<file path="src/rtl/serial_add_sub.sv">
// serial_add_sub: digit-serial adder/subtractor, DIGIT bits per cycle over WIDTH/DIGIT cycles.
// Ports: clk, rst (async, active-high); start/mode/a/b are sampled in IDLE (mode 0 = a+b, 1 = a-b);
// busy is high outside IDLE; done pulses for one cycle with sum/cout/ovf valid, which stay held until the next start.
module serial_add_sub #(
    parameter int WIDTH = 8,
    parameter int DIGIT = 1
) (
    input  logic             clk,
    input  logic             rst,
    input  logic             start,
    input  logic             mode,
    input  logic [WIDTH-1:0] a,
    input  logic [WIDTH-1:0] b,
    output logic             busy,
    output logic             done,
    output logic [WIDTH-1:0] sum,
    output logic             cout,
    output logic             ovf
);
    localparam int N = WIDTH / DIGIT;
    localparam int CW = N > 1 ? $clog2(N) : 1;
    typedef enum logic [1:0] {IDLE, RUN, DONE} state_t;
    state_t state, state_n;
    logic [WIDTH-1:0] op_a, op_b;
    logic carry;
    logic [CW-1:0] cnt;
    logic [DIGIT:0] dsum;
    logic msb_c;
    logic last;
    logic [WIDTH+DIGIT-1:0] shifted;
    always_comb begin
        dsum = {1'b0, op_a[DIGIT-1:0]} + {1'b0, op_b[DIGIT-1:0]} + {{DIGIT{1'b0}}, carry};
        // carry into the digit's top bit, recovered from its sum and operand bits
        msb_c = dsum[DIGIT-1] ^ op_a[DIGIT-1] ^ op_b[DIGIT-1];
        last = cnt == CW'(N - 1);
        shifted = {dsum[DIGIT-1:0], sum};
        state_n = state == IDLE ? (start ? RUN : IDLE) : state == RUN ? (last ? DONE : RUN) : IDLE;
    end
    always_ff @(posedge clk or posedge rst) begin
        if (rst) begin
            state <= IDLE;
            op_a <= '0;
            op_b <= '0;
            carry <= 1'b0;
            cnt <= '0;
            sum <= '0;
            cout <= 1'b0;
            ovf <= 1'b0;
        end else begin
            state <= state_n;
            if (state == IDLE && start) begin
                op_a <= a;
                op_b <= b ^ {WIDTH{mode}};
                carry <= mode;
                cnt <= '0;
            end else if (state == RUN) begin
                op_a <= op_a >> DIGIT;
                op_b <= op_b >> DIGIT;
                carry <= dsum[DIGIT];
                cnt <= cnt + 1'b1;
                sum <= shifted[WIDTH+DIGIT-1:DIGIT];
                if (last) begin
                    cout <= dsum[DIGIT];
                    ovf <= msb_c ^ dsum[DIGIT];
                end
            end
        end
    end
    assign busy = state != IDLE;
    assign done = state == DONE;
endmodule

</file>
<file path="config.mk">
export PLATFORM = asap7
export DESIGN_NAME = serial_add_sub
export DESIGN_NICKNAME = d
export VERILOG_FILES = /design/src/rtl/serial_add_sub.sv
export SDC_FILE = /design/constraint.sdc
export NUM_CORES = 1
export LEC_CHECK = 0
export ABC_AREA = 1
export CORE_UTILIZATION = 46
export CORNER = TC
export CTS_BUF_LIST = BUFx8_ASAP7_75t_R
export CTS_CLUSTER_DIAMETER = 8
export DETAILED_ROUTE_END_ITERATION = 16
export DONT_BUFFER_PORTS = 1
export PLACE_DENSITY = 0.73
export SETUP_SLACK_MARGIN = 20.0
export SLEW_MARGIN = 0
export SYNTH_ARGS = -nofsm -noshare
export SYNTH_HDL_FRONTEND = slang
export SYNTH_SLANG_ARGS = --single-unit
</file>
<file path="constraint.sdc">
# times in ps, capacitances in fF
create_clock -name clk -period 550 [get_ports clk]
set_input_delay 55 -clock clk [delete_from_list [all_inputs] [get_ports clk]]
set_output_delay 55 -clock clk [all_outputs]
set_load 5 [all_outputs]
</file>
# Word level (Yosys, flattened, before mapping)
# Index checks and enable logic that the tools add are counted.
[word_totals]
regBits = 32
latchBits = 0
mem_bits_rw = 0
rom_bits = 0
out_inout_bits = 12
mem_count = 0
[op_classes]
addsub = 3
n_mul = 0
div = 0
magnitude_cmp = 0
eq_ne = 3
shifts = 0
muxes = 12
bitwise_logic = 5
reduce_logical = 6
[op_table]
columns = ["operator", "count"]
rows = [
  ["$mux 8", 4],
  ["$xor 8x8->8", 1],
  ["$mux 2", 3],
  ["$mux 3", 2],
  ["$reduce_bool 2->1", 2],
  ["$add 3x1->3 const B", 1],
  ["$eq 3x3->1 const B", 1],
  ["$mux 1", 3],
  ["$reduce_and 3->1", 1],
  ["$xor 1x1->1", 3],
  ["$add 1x1->2", 1],
  ["$add 2x1->2", 1],
  ["$eq 2x1->1 const B", 1],
  ["$eq 2x2->1 const B", 1],
  ["$logic_not 2->1", 1],
  ["$reduce_and 2->1", 1],
  ["$logic_and 1x1->1", 1],
  ["$not 1->1", 1],
]

# Depth between registers and ports, before layout
# Gate-level depths: netlist (run 1).
[logic_depth]
depth_word = 5
ltp_mapped = 7
mapped_depth_nobuf = 5

# Least setup slack after synthesis (run 1)
# Ideal clock, no wire load.
[synth_timing]
path_type = "register -> register"
startpoint = "reg state[0]"
endpoint = "reg op_a[4]"
t_arrival_ps = 209.5
t_required_ps = 522.5
path_slack_ps = 313.0
path_stages_with_launch = 7
n_path_buf = 2
synth_period_minus_slack_ps = 237.0
path_cell_list = "DFFASRHQNx1 > BUFx12f > INVx5 > OAI21x1 > BUFx6f > NAND2x1 > NAND3x1"
[synth_between]
elab_chain_len = 3
word_cells_on_any_way = 5
cone_classes = "1 x eq/ne; 1 x mux; 3 x reduce/logical"
[synth_rtl]
columns = ["element", "line_no", "text"]
rows = [
  ["start, declared", "23", "state_t state, state_n;"],
  ["start signal, assigned", "50", "state <= state_n;"],
  ["$logic_not 2->1", "51", "if (state == IDLE && start) begin"],
  ["$logic_and 1x1->1", "51", ""],
  ["$mux 8 or $reduce_bool 2->1 (tied branches)", "-", ""],
  ["end signal, assigned", "57", "op_a <= op_a >> DIGIT;"],
  ["end, declared", "24", "logic [WIDTH-1:0] op_a, op_b;"],
]
# Parallel ways exist; a longest one is shown, timed or not.
# A chain may end at the register's enable or synchronous reset.

# Worst setup path in the final report (run 1)
[layout_timing]
startpoint = "reg state[0]"
endpoint = "reg op_a[5]"
# Same word-level chain as after synthesis.

==> metrics.csv, run 1 <==
stage,metric,value,unit
outcome,status,finished clean,
clock_tree,path_clk_slew,16,ps
setup_path,critical-path-top-cell-by-count,NAND2x1_ASAP7_75t_R,
timing,timing.final.setup_violations,0,
setup_path,critPathArrivalTime,361,ps
final_layout,fin_nets,246,
yosys,synth_top_cell_area_share,43.5,%
setup_path,worst_setup_path_start_kind,flip-flop,
yosys,yosysTopAreaCell,DFFASRHQNx1_ASAP7_75t_R,
timing,clock_skew,2.17,ps
global_routing,grt_overflow_total,0,
min_path,timing.hold.worst.class,primary input to flip-flop,
clock_tree,cts_repair_resize_count,0,
routing,drt_pass_1_iters,2,
timing,worst_slew_margin_rel,44.7,%
clock_tree,cts_hold_buf,0,
final_layout,instances_no_fill,282,
clock_tree,postCtsSetupRepairBufs,0,
yosys,synth.yosys.seq_area_share,43.5,%
routing,route.vias.total,1568,
timing,tightest_slew,177,ps
setup_path,crit_fanout,22,
timing,fmaxAchievable,2990,MHz
floorplanning,core_footprint,58.4,um^2
clock_tree,cts_tree,built,
clock_tree,cts-root-buf,BUFx8_ASAP7_75t_R,
clock_tree,htree_levels,2,
setup_path,worstPathBufferInverterCount,3,
global_routing,via_count_of_the_first_global_routing_pass,1498,
timing,final_hold_viol_count,0,
yosys,synthTopCellsByCount,"NAND2x1_ASAP7_75t_R (38), INVx1_ASAP7_75t_R (33), DFFASRHQNx1_ASAP7_75t_R (32)",
setup_path,timing.setup.critical_path_class,flip-flop to flip-flop,
yosys,postSynth.topFlopCell,DFFASRHQNx1_ASAP7_75t_R,
placement,place_congestion,0.510,
setup_path,slowest_cell_on_crit_path,DFFASRHQNx1_ASAP7_75t_R,
timing,final.setup.tns,0,ps
placement,dpl.cell_count,274,
clock_tree,number_of_buffers_created_by_cts,5,
clock_tree,max-clock-path-buffers,2,
yosys,syn_area_per_cell,0.144,um^2
final_layout,antenna_cells,0,
routing,ant_nets,0,
pwr,total_power,380,uW
floorplanning,fp-row-count,28,
pwr,power.ir.vdd_worst,2.59,mV
yosys,synth.yosys.warnings,1,
setup_path,cp_top_family,buffers and inverters,
flow_run,cap_violations,0,
pwr,power.leakage,0.0175,uW
clock_tree,worst_skew_pair.late_latency,47,ps
floorplanning,die_height,9.78,um
yosys,synth_cells,193,
yosys,yosys_register_bits,32,
floorplanning,floorplan.initialDensity,47.7,%
floorplanning,top_level_pins,32,
global_routing,grt_util_all_layers,5.50,%
routing,wl_per_cell,1.43,um
yosys,yosys.cell_types.count,23,
timing,timing.final.max_slew_violations,0,
global_routing,grt_first_pass_wirelength,676,um
routing,vias_per_cell,5.56,
floorplanning,floorplan.die.width,9.78,um
setup_path,worst_setup_path_end_kind,flip-flop,
global_routing,largest_net_degree_at_the_start_of_global_routing,33,
timing,period_minus_slack,334,ps
routing,routed_wirelength,402,um
routing,drt_iter0_markers,29,
routing,route.detailed.drc,0,
pwr,areal_power_density_over_the_cells,12200,nW/um^2
yosys,synth_async_sr_flop_share,100,%
yosys,synth.cell_area,27.9,um^2
clock_tree,cts_num_sinks,32,
final_layout,layout-drive-gt1-share,10.2,%
yosys,synth_area_leaders,"DFFASRHQNx1_ASAP7_75t_R (44%), NAND2x1_ASAP7_75t_R (12%), NOR2x1_ASAP7_75t_R (7.5%)",
yosys,synth_most_common_cell,NAND2x1_ASAP7_75t_R,
placement,dp.final_hpwl,297,um
setup_path,critical_path.max_stage_delay,119,ps
placement,placement.io_buffers,0,
setup_path,crit_chain,INVx5 > NAND2x1 > BUFx3 > INVx1 > NAND2x1 > NAND3x1,
timing,fin_crit_sh,60.7,%
final_layout,finish.utilization,53.6,%
timing,unrepaired_setup_endpoints_after_global_routing,false,
setup_path,worst-endpoint-required,577,ps
final_layout,areaGrowthSynthToFinish,12.2,%
floorplanning,floorplan.die_area,95.7,um^2
[flip-flops by register name, summed over array words and instances (netlist names)]
register,flops
op_a,8
op_b,8
sum,8
cnt,3
state,2
carry,1
cout,1
ovf,1
[routing by layer]
layer	global-route usage (%)	wire, um
M7	0	0
M5	2.58	21
M6	0	0
M3	9.98	183
M4	2.68	38
M2	12.0	159
[cells in the final DEF (no fill, tap or decap)]
| cell | netlist | routed |
|---|---|---|
| OR3x1_ASAP7_75t_R | 2 | 2 |
| BUFx8_ASAP7_75t_R | 1 | 7 |
| BUFx3_ASAP7_75t_R | 2 | 2 |
| NOR3x1_ASAP7_75t_R | 7 | 7 |
| AO21x1_ASAP7_75t_R | 9 | 9 |
| NAND2x2_ASAP7_75t_R | 1 | 1 |
| DFFASRHQNx1_ASAP7_75t_R | 32 | 32 |
| AOI21x1_ASAP7_75t_R | 1 | 1 |
| INVx5_ASAP7_75t_R | 1 | 1 |
| TIEHIx1_ASAP7_75t_R | 1 | 32 |
| OAI22x1_ASAP7_75t_R | 3 | 3 |
| NAND3x1_ASAP7_75t_R | 12 | 12 |
| INVx1_ASAP7_75t_R | 33 | 33 |
| XNOR2x2_ASAP7_75t_R | 2 | 2 |
| NAND2x1_ASAP7_75t_R | 38 | 38 |
| INVx3_ASAP7_75t_R | 0 | 1 |
| OAI21x1_ASAP7_75t_R | 9 | 9 |
| OA21x2_ASAP7_75t_R | 1 | 1 |
| FAx1_ASAP7_75t_R | 1 | 1 |
| XOR2x2_ASAP7_75t_R | 8 | 8 |
| NOR2x1_ASAP7_75t_R | 24 | 24 |
[kinds of logic after synthesis]
logic type,synth area share [%]
AOI/OAI and AO/OA,8.95
buffers and inverters,9.31
DFF,43.5
and+or+nand+nor,31.6
adders and majority gates,0.733
other,0.157
xor gates and xnor gates,5.76
[path summary, 6_finish.rpt]
kind / start / end / slack [ps] / cells past startpoint
max: state[0]$_DFF_PP0_ / op_a[5]$_DFFE_PP0P_ / 216 / 6
min: a[7] / op_a[7]$_DFFE_PP0P_ / 8 / 2
max reg2reg: state[0]$_DFF_PP0_ / op_a[5]$_DFFE_PP0P_ / 216 / 6
min reg2reg: op_b[7]$_DFFE_PP0P_ / op_b[7]$_DFFE_PP0P_ / 57 / 1
max in group asynchronous: rst / op_a[2]$_DFFE_PP0P_ / 498 / 2
min in group asynchronous: rst / sum[0]$_DFFE_PP0P_ / 24 / 2
[layout make-up]
class                      instances  area (um^2)
inverter                          34         1.55
multi-input combinational        118         13.1
sequential                        32         12.1
clock inverter                     1       0.0729
timing repair buffer               2        0.175
clock buffer                       7         1.22
tie                               32         1.40
tap                               56         1.63
fill                             303         27.1
[power breakdown]
group,leakage (uW),switching (uW),internal [uW]
Clock,0.00175,24.4,43.7
Combinational,0.0105,114,64.8
Sequential,0.00527,26.6,107
[worst reg2reg max path, stage delays in order (launching register included)]
cell and delay [ps]:
DFFASRHQNx1_ASAP7_75t_R 119, INVx5_ASAP7_75t_R 23, NAND2x1_ASAP7_75t_R 11, BUFx3_ASAP7_75t_R 40
INVx1_ASAP7_75t_R 75, NAND2x1_ASAP7_75t_R 24, NAND3x1_ASAP7_75t_R 23
[per-stage QoR]
step	area [um^2]	hold WS [ps]	worst slack, ps
finish	31.3	8.40	216
CTS	31.3	8.41	214
detailed placement	30.0	57.1	210
global route	31.3	7.26	202
global placement	30.0	56.1	215
floorplan	29.2	53.6	313
(Power assumes the default switching activity.)
==> run 2, diff against run 1 <==
PLACE_DENSITY = 0.76   (was 0.73)
clock period = 269 ps   (was 550 ps; I/O delays follow)
==> metrics.csv, run 2 (same netlist as run 1, synthesis figures left out) <==
stage,metric,value,unit,change
routing,drt_iter0_markers,21,,-28%
pwr,power.net_switching,346,uW,+110%
outcome,status,finished clean,,
global_routing,via_count_of_the_first_global_routing_pass,1602,,+6.9%
pwr,comb_power_share,50.3,%,+3.3 points
pwr,clkPwrFrac,16.2,%,-1.7 points
clock_tree,worst_skew_pair.late_latency,47,ps,about the same
timing,fin_crit_sh,92.3,%,+32 points
setup_path,cp_top_family,simple AND/OR/NAND/NOR gates,,
pwr,internal-power,440,uW,+100%
timing,timing.final.max_slew_violations,0,,unchanged
timing,final.setup.tns,0,ps,unchanged
setup_path,r2r.worst_path.cells,4,,-2
clock_tree,cts_num_sinks,32,,unchanged
floorplanning,fp-row-count,28,,unchanged
setup_path,slowest_cell_on_crit_path,DFFASRHQNx1_ASAP7_75t_R,,
final_layout,number_of_inserted_filler_cells_in_the_final_layout,318,,+5.0%
clock_tree,max-clock-path-buffers,2,,unchanged
pwr,total_power,786,uW,+110%
min_path,hold_path_stages,3,,+1
floorplanning,die_height,9.78,um,unchanged
setup_path,crit_chain,BUFx3 > NAND3x1 > NOR2x1 > OAI21x1,,
final_layout,instances_no_fill,299,,+6.0%
clock_tree,htree_levels,2,,unchanged
floorplanning,floorplan.die.width,9.78,um,unchanged
final_layout,layout-drive-gt1-share,16.5,%,+6.3 points
placement,place_congestion,0.492,,-3.5%
final_layout,antenna_cells,0,,unchanged
setup_path,critical_path.max_stage_delay,74,ps,-45 ps
setup_path,crit_fanout,10,,-55%
global_routing,largest_net_degree_at_the_start_of_global_routing,33,,unchanged
final_layout,areaGrowthSynthToFinish,16.7,%,
setup_path,worstPathBufferInverterCount,1,,-2
placement,dp.final_hpwl,316,um,+6.4%
timing,period_minus_slack,248,ps,-85.7 ps
pwr,power.ir.vdd_worst,5.40,mV,+110%
floorplanning,floorplan.die_area,95.7,um^2,unchanged
timing,fmaxAchievable,4030,MHz,+35%
routing,wl_per_cell,1.44,um,+1.4%
clock_tree,cts_repair_resize_count,0,,unchanged
routing,route.vias.total,1628,,+3.8%
setup_path,critPathArrivalTime,276,ps,-85 ps
setup_path,timing.setup.critical_path_class,flip-flop to flip-flop,,
timing,final_hold_viol_count,0,,unchanged
routing,route.detailed.drc,0,,unchanged
routing,vias_per_cell,5.44,,-2.1%
routing,ant_nets,0,,unchanged
setup_path,r2r_start,state[0]$_DFF_PP0_,,
setup_path,worst_setup_path_end_kind,flip-flop,,
floorplanning,floorplan.initialDensity,47.7,%,unchanged
final_layout,most-common-layout-cells,"NAND2x1_ASAP7_75t_R (38), INVx1_ASAP7_75t_R (33), DFFASRHQNx1_ASAP7_75t_R (32), TIEHIx1_ASAP7_75t_R (32), NOR2x1_ASAP7_75t_R (24)",,
pwr,areal_power_density_over_the_cells,24200,nW/um^2,+99%
global_routing,grt_overflow_total,0,,unchanged
floorplanning,top_level_pins,32,,unchanged
setup_path,worst-endpoint-required,297,ps,-280 ps
pwr,switching_power_share_of_the_total,44.0,%,+0.63 points
pwr,pwr-share-seq,33.5,%,-1.6 points
min_path,hold_path.startpoint,a[2],,
timing,holdWs,1.46,ps,-6.94 ps
clock_tree,cts-root-buf,BUFx8_ASAP7_75t_R,,
timing,timing.final.setup_violations,0,,unchanged
clock_tree,path_clk_slew,15,ps,about the same
final_layout,fin_nets,263,,+6.9%
final_layout,final_instance_area,32.5,um^2,+4.0%
floorplanning,core_footprint,58.4,um^2,unchanged
pwr,power.leakage,0.0189,uW,+7.9%
global_routing,grt_util_all_layers,5.88,%,+0.38 points
timing,clock_skew,2.10,ps,-0.0789 ps
placement,placement_stage_cell_area,30.5,um^2,+1.7%
setup_path,crit_cells,4,,-2
timing,unrepaired_setup_endpoints_after_global_routing,true,,
placement,dpl.cell_count,279,,+1.8%
clock_tree,cts_tree,built,,
clock_tree,number_of_buffers_created_by_cts,5,,unchanged
global_routing,grt_first_pass_wirelength,716,um,+5.9%
flow_run,cap_violations,0,,unchanged
final_layout,layout_commonest_cell,NAND2x1_ASAP7_75t_R,,
min_path,timing.hold.worst.class,primary input to flip-flop,,
setup_path,critical_path.startpoint,state[0]$_DFF_PP0_,,
final_layout,largest_registers,"op_a (8), op_b (8), sum (8)",,
routing,routed_wirelength,432,um,+7.5%
setup_path,worst_setup_path_start_kind,flip-flop,,
timing,tightest_slew,120,ps,-56.7 ps
placement,placement.io_buffers,0,,unchanged
routing,drt_pass_1_iters,2,,unchanged
timing,worst_slew_margin_rel,62.4,%,+18 points
==> run 2: cell count changes in the layout (fill, tap and decap cells not counted), sizes merged <==
cell / delta
BUF: +16
INV: +1
==> run 2: metal layers <==
| layer | global-route usage, % | wire, um |
|---|---|---|
| M5 | 2.40 | 19 |
| M4 | 2.97 | 45 |
| M7 | 0 | 0 |
| M2 | 11.7 | 149 |
| M6 | 0 | 0 |
| M3 | 11.8 | 218 |
==> run 2: layout make-up <==
class                   count  area (um^2)  area share [%]
flip-flops and latches     32         12.1            37.3
well taps                  56         1.63            5.02
clock buffers               6         1.05            3.23
tie cells                  32         1.40            4.30
clock inverters             2        0.117           0.359
repair buffers             19         1.55            4.75
multi-input cells         118         13.1            40.3
inverters                  34         1.55            4.75
==> run 2: path summary, 6_finish.rpt <==
| path | endpoint | slack, ps |
|---|---|---|
| worst max-delay path | op_b[2]$_DFFE_PP0P_ | 21 |
| worst min-delay path | op_a[2]$_DFFE_PP0P_ | 1 |
| worst max register to register | op_b[2]$_DFFE_PP0P_ | 21 |
| worst min register to register | op_b[7]$_DFFE_PP0P_ | 57 |
| max in group asynchronous | op_b[3]$_DFFE_PP0P_ | 225 |
| min in group asynchronous | sum[5]$_DFFE_PP0P_ | 13 |
==> run 2: power groups by stage <==
| stage | clock network [uW] | logic [uW] | registers (uW) |
|---|---|---|---|
| after floorplan | 0 | 378 | 260 |
| after global placement | 0 | 389 | 266 |
| after detailed placement | 0 | 393 | 266 |
| after CTS | 129 | 398 | 264 |
| after global routing | 134 | 414 | 266 |
| final | 128 | 395 | 263 |
==> run 2: what timing repair did <==
action	in CTS	in global routing
hold endpoints to repair	23	0
setup endpoints to repair	0	6
hold buffers	12	0
setup buffers	0	0
==> run 2: worst register-to-register path, stage delays in order, from the launching register on <==
cell and delay, ps:
DFFASRHQNx1_ASAP7_75t_R 74, BUFx3_ASAP7_75t_R 44, NAND3x1_ASAP7_75t_R 61, NOR2x1_ASAP7_75t_R 33, OAI21x1_ASAP7_75t_R 18
==> run 2: through the flow <==
| step | utilization [%] | worst slack (ps) |
|---|---|---|
| finish | 55.7 | 20.7 |
| CTS | 55.7 | 23.5 |
| global route | 55.7 | 14.4 |
| floorplan | - | 32.0 |
| global placement | 52.2 | 21.8 |
| detailed placement | 52.2 | 17.3 |
==> run 3, diff against run 2 <==
CTS_BUF_LIST = BUFx16f_ASAP7_75t_R   (was BUFx8_ASAP7_75t_R)
PLACE_DENSITY = 0.73   (was 0.76)
clock period = 254 ps   (was 269 ps; I/O delays follow)
==> metrics.csv, run 3 (same netlist as run 1, synthesis figures left out) <==
stage,metric,value,unit,change
outcome,status,finished clean,,
routing,routed_wirelength,421,um,-2.5%
final_layout,layout-drive-gt1-share,18.0,%,+1.6 points
routing,ant_nets,0,,unchanged
final_layout,areaGrowthSynthToFinish,20.4,%,
floorplanning,floorplan.die.width,9.78,um,unchanged
floorplanning,floorplan.initialDensity,47.7,%,unchanged
clock_tree,path_clk_slew,9,ps,-5 ps
timing,timing.final.setup_violations,0,,unchanged
min_path,timing.hold.worst.class,primary input to flip-flop,,
min_path,hold_path.startpoint,b[7],,
final_layout,largest_registers,"op_a (8), op_b (8), sum (8)",,
final_layout,flip_flop_and_latch_area,12.1,um^2,unchanged
setup_path,critPathArrivalTime,241,ps,-35 ps
clock_tree,worst_skew_pair.late_latency,39,ps,-8 ps
timing,fin_crit_sh,87.7,%,-4.6 points
timing,worst_slew_margin_rel,69.6,%,+7.2 points
final_layout,antenna_cells,0,,unchanged
clock_tree,htree_levels,2,,unchanged
setup_path,slowest_cell_on_crit_path,DFFASRHQNx1_ASAP7_75t_R,,
routing,wl_per_cell,1.40,um,-2.9%
final_layout,layout_commonest_cell,NAND2x1_ASAP7_75t_R,,
setup_path,timing.critical_path.to,cnt[2]$_DFFE_PP0P_,,
setup_path,worstPathBufferInverterCount,2,,+1
placement,place_congestion,0.498,,+1.1%
pwr,power.ir.vdd_worst,6.84,mV,+27%
floorplanning,floorplan.die_area,95.7,um^2,unchanged
clock_tree,number_of_buffers_created_by_cts,5,,unchanged
routing,drt_pass_1_iters,3,,+1
setup_path,timing.setup.critical_path_class,flip-flop to flip-flop,,
flow_run,cap_violations,0,,unchanged
setup_path,worst_setup_path_start_kind,flip-flop,,
timing,period_minus_slack,223,ps,-25.6 ps
timing,clock_skew,1.83,ps,-0.267 ps
timing,fmaxAchievable,4490,MHz,+11%
setup_path,r2r_start,state[0]$_DFF_PP0_,,
global_routing,largest_net_degree_at_the_start_of_global_routing,33,,unchanged
timing,final.setup.tns,0,ps,unchanged
placement,dp.final_hpwl,309,um,-2.4%
timing,timing.final.max_slew_violations,0,,unchanged
timing,tightest_slew,97.2,ps,-23.0 ps
routing,drt_iter0_markers,31,,+48%
clock_tree,cts-root-buf,BUFx16f_ASAP7_75t_R,,
clock_tree,cts_tree,built,,
routing,vias_per_cell,5.45,,about the same
final_layout,most-common-layout-cells,"NAND2x1_ASAP7_75t_R (35), INVx1_ASAP7_75t_R (34), DFFASRHQNx1_ASAP7_75t_R (32), TIEHIx1_ASAP7_75t_R (32), NOR2x1_ASAP7_75t_R (24)",,
final_layout,number_of_inserted_filler_cells_in_the_final_layout,291,,-8.5%
final_layout,multiInputGateArea,13.4,um^2,+2.3%
final_layout,fin_nets,264,,+0.38%
setup_path,critical_path.max_stage_delay,77,ps,+3 ps
setup_path,crit_cells,5,,+1
setup_path,ff2ff_setup_slack,31,ps,+11 ps
placement,placement.io_buffers,0,,unchanged
setup_path,critical_path.startpoint,state[0]$_DFF_PP0_,,
global_routing,grt_overflow_total,0,,unchanged
setup_path,crit_chain,INVx5 > NAND2x1 > BUFx3 > NOR2x1 > AOI21x1,,
global_routing,grt_first_pass_wirelength,690,um,-3.6%
timing,unrepaired_setup_endpoints_after_global_routing,false,,
timing,holdWs,2.40,ps,+0.943 ps
setup_path,worst-endpoint-required,272,ps,-24 ps
routing,route.vias.total,1635,,+0.43%
floorplanning,die_height,9.78,um,unchanged
global_routing,via_count_of_the_first_global_routing_pass,1548,,-3.4%
floorplanning,fp-row-count,28,,unchanged
setup_path,crit_fanout,21,,+11
floorplanning,core_footprint,58.4,um^2,unchanged
clock_tree,cts_num_sinks,32,,unchanged
clock_tree,max-clock-path-buffers,2,,unchanged
floorplanning,top_level_pins,32,,unchanged
setup_path,r2r.worst_path.cells,5,,+1
global_routing,grt_util_all_layers,5.63,%,-0.25 points
timing,final_hold_viol_count,0,,unchanged
setup_path,r2r-end,cnt[2]$_DFFE_PP0P_,,
pwr,power.leakage,0.0207,uW,+9.4%
routing,route.detailed.drc,0,,unchanged
setup_path,cp_top_family,flip-flops,,
setup_path,worst_setup_path_end_kind,flip-flop,,
pwr,areal_power_density_over_the_cells,27300,nW/um^2,+13%
run 3: cell count changes in the layout (fill, tap and decap cells not counted):
cell	delta
BUFx16f_ASAP7_75t_R	+5
NAND3x2_ASAP7_75t_R	+1
BUFx2_ASAP7_75t_R	-3
INVx1_ASAP7_75t_R	+1
BUFx8_ASAP7_75t_R	-6
NAND2x2_ASAP7_75t_R	+3
BUFx3_ASAP7_75t_R	+4
NAND3x1_ASAP7_75t_R	-1
NAND2x1_ASAP7_75t_R	-3
run 3: routing by layer:
| metal | wire length [um] | up-vias | track usage, % |
|---|---|---|---|
| M1 | - | 648 | - |
| M2 | 166 | 900 | 12.2 |
| M3 | 200 | 66 | 10.8 |
| M4 | 31 | 21 | 2.26 |
| M5 | 23 | 0 | 2.53 |
| M6 | 0 | 0 | 0 |
| M7 | 0 | - | 0 |
run 3: area by class of cell:
| class | count | share of cell area [%] |
|---|---|---|
| Clock buffer | 5 | 4.78 |
| Clock inverter | 3 | 0.435 |
| Sequential cell | 32 | 36.2 |
| Tie cell | 32 | 4.17 |
| Timing Repair Buffer | 20 | 5.00 |
| Inverter | 34 | 4.65 |
| Tap cell | 56 | 4.87 |
| Multi-Input combinational cell | 118 | 39.9 |
run 3: timing repair:
action	4_1_cts	5_1_grt
gates cloned	0	0
hold buffers	9	0
hold endpoints to repair	9	0
endpoints found under the setup margin	6	3
pin swaps	0	0
setup buffers	0	1
resized for setup	1	1
run 3: power breakdown:
part / switching, uW / internal [uW]
logic: 271 / 163
clock network: 63.2 / 138
registers: 47.8 / 233
total: 382 / 533
run 3: how the worst min path moves through the flow:
stage / endpoint / depth (start not counted)
5_1_grt: op_b[7]$_DFFE_PP0P_ / 2
6_report: op_b[7]$_DFFE_PP0P_ / 2
4_1_cts: op_b[7]$_DFFE_PP0P_ / 2
3_5_place_dp: op_a[7]$_DFFE_PP0P_ / 2
3_3_place_gp: op_a[7]$_DFFE_PP0P_ / 2
2_1_floorplan: op_a[7]$_DFFE_PP0P_ / 2
run 3: metrics by stage:
step / power (uW) / utilization [%] / setup slack (ps) / cell area, um^2 / instances
2_1_floorplan: 684 / - / 17.3 / 29.4 / 224
3_3_place_gp: 707 / 52.9 / 6.09 / 30.9 / 282
3_5_place_dp: 710 / 52.9 / 5.12 / 30.9 / 282
4_1_cts: 918 / 57.3 / 21.2 / 33.4 / 299
5_1_grt: 948 / 57.5 / 26.3 / 33.5 / 300
6_report: 916 / 57.5 / 31.3 / 33.5 / 300
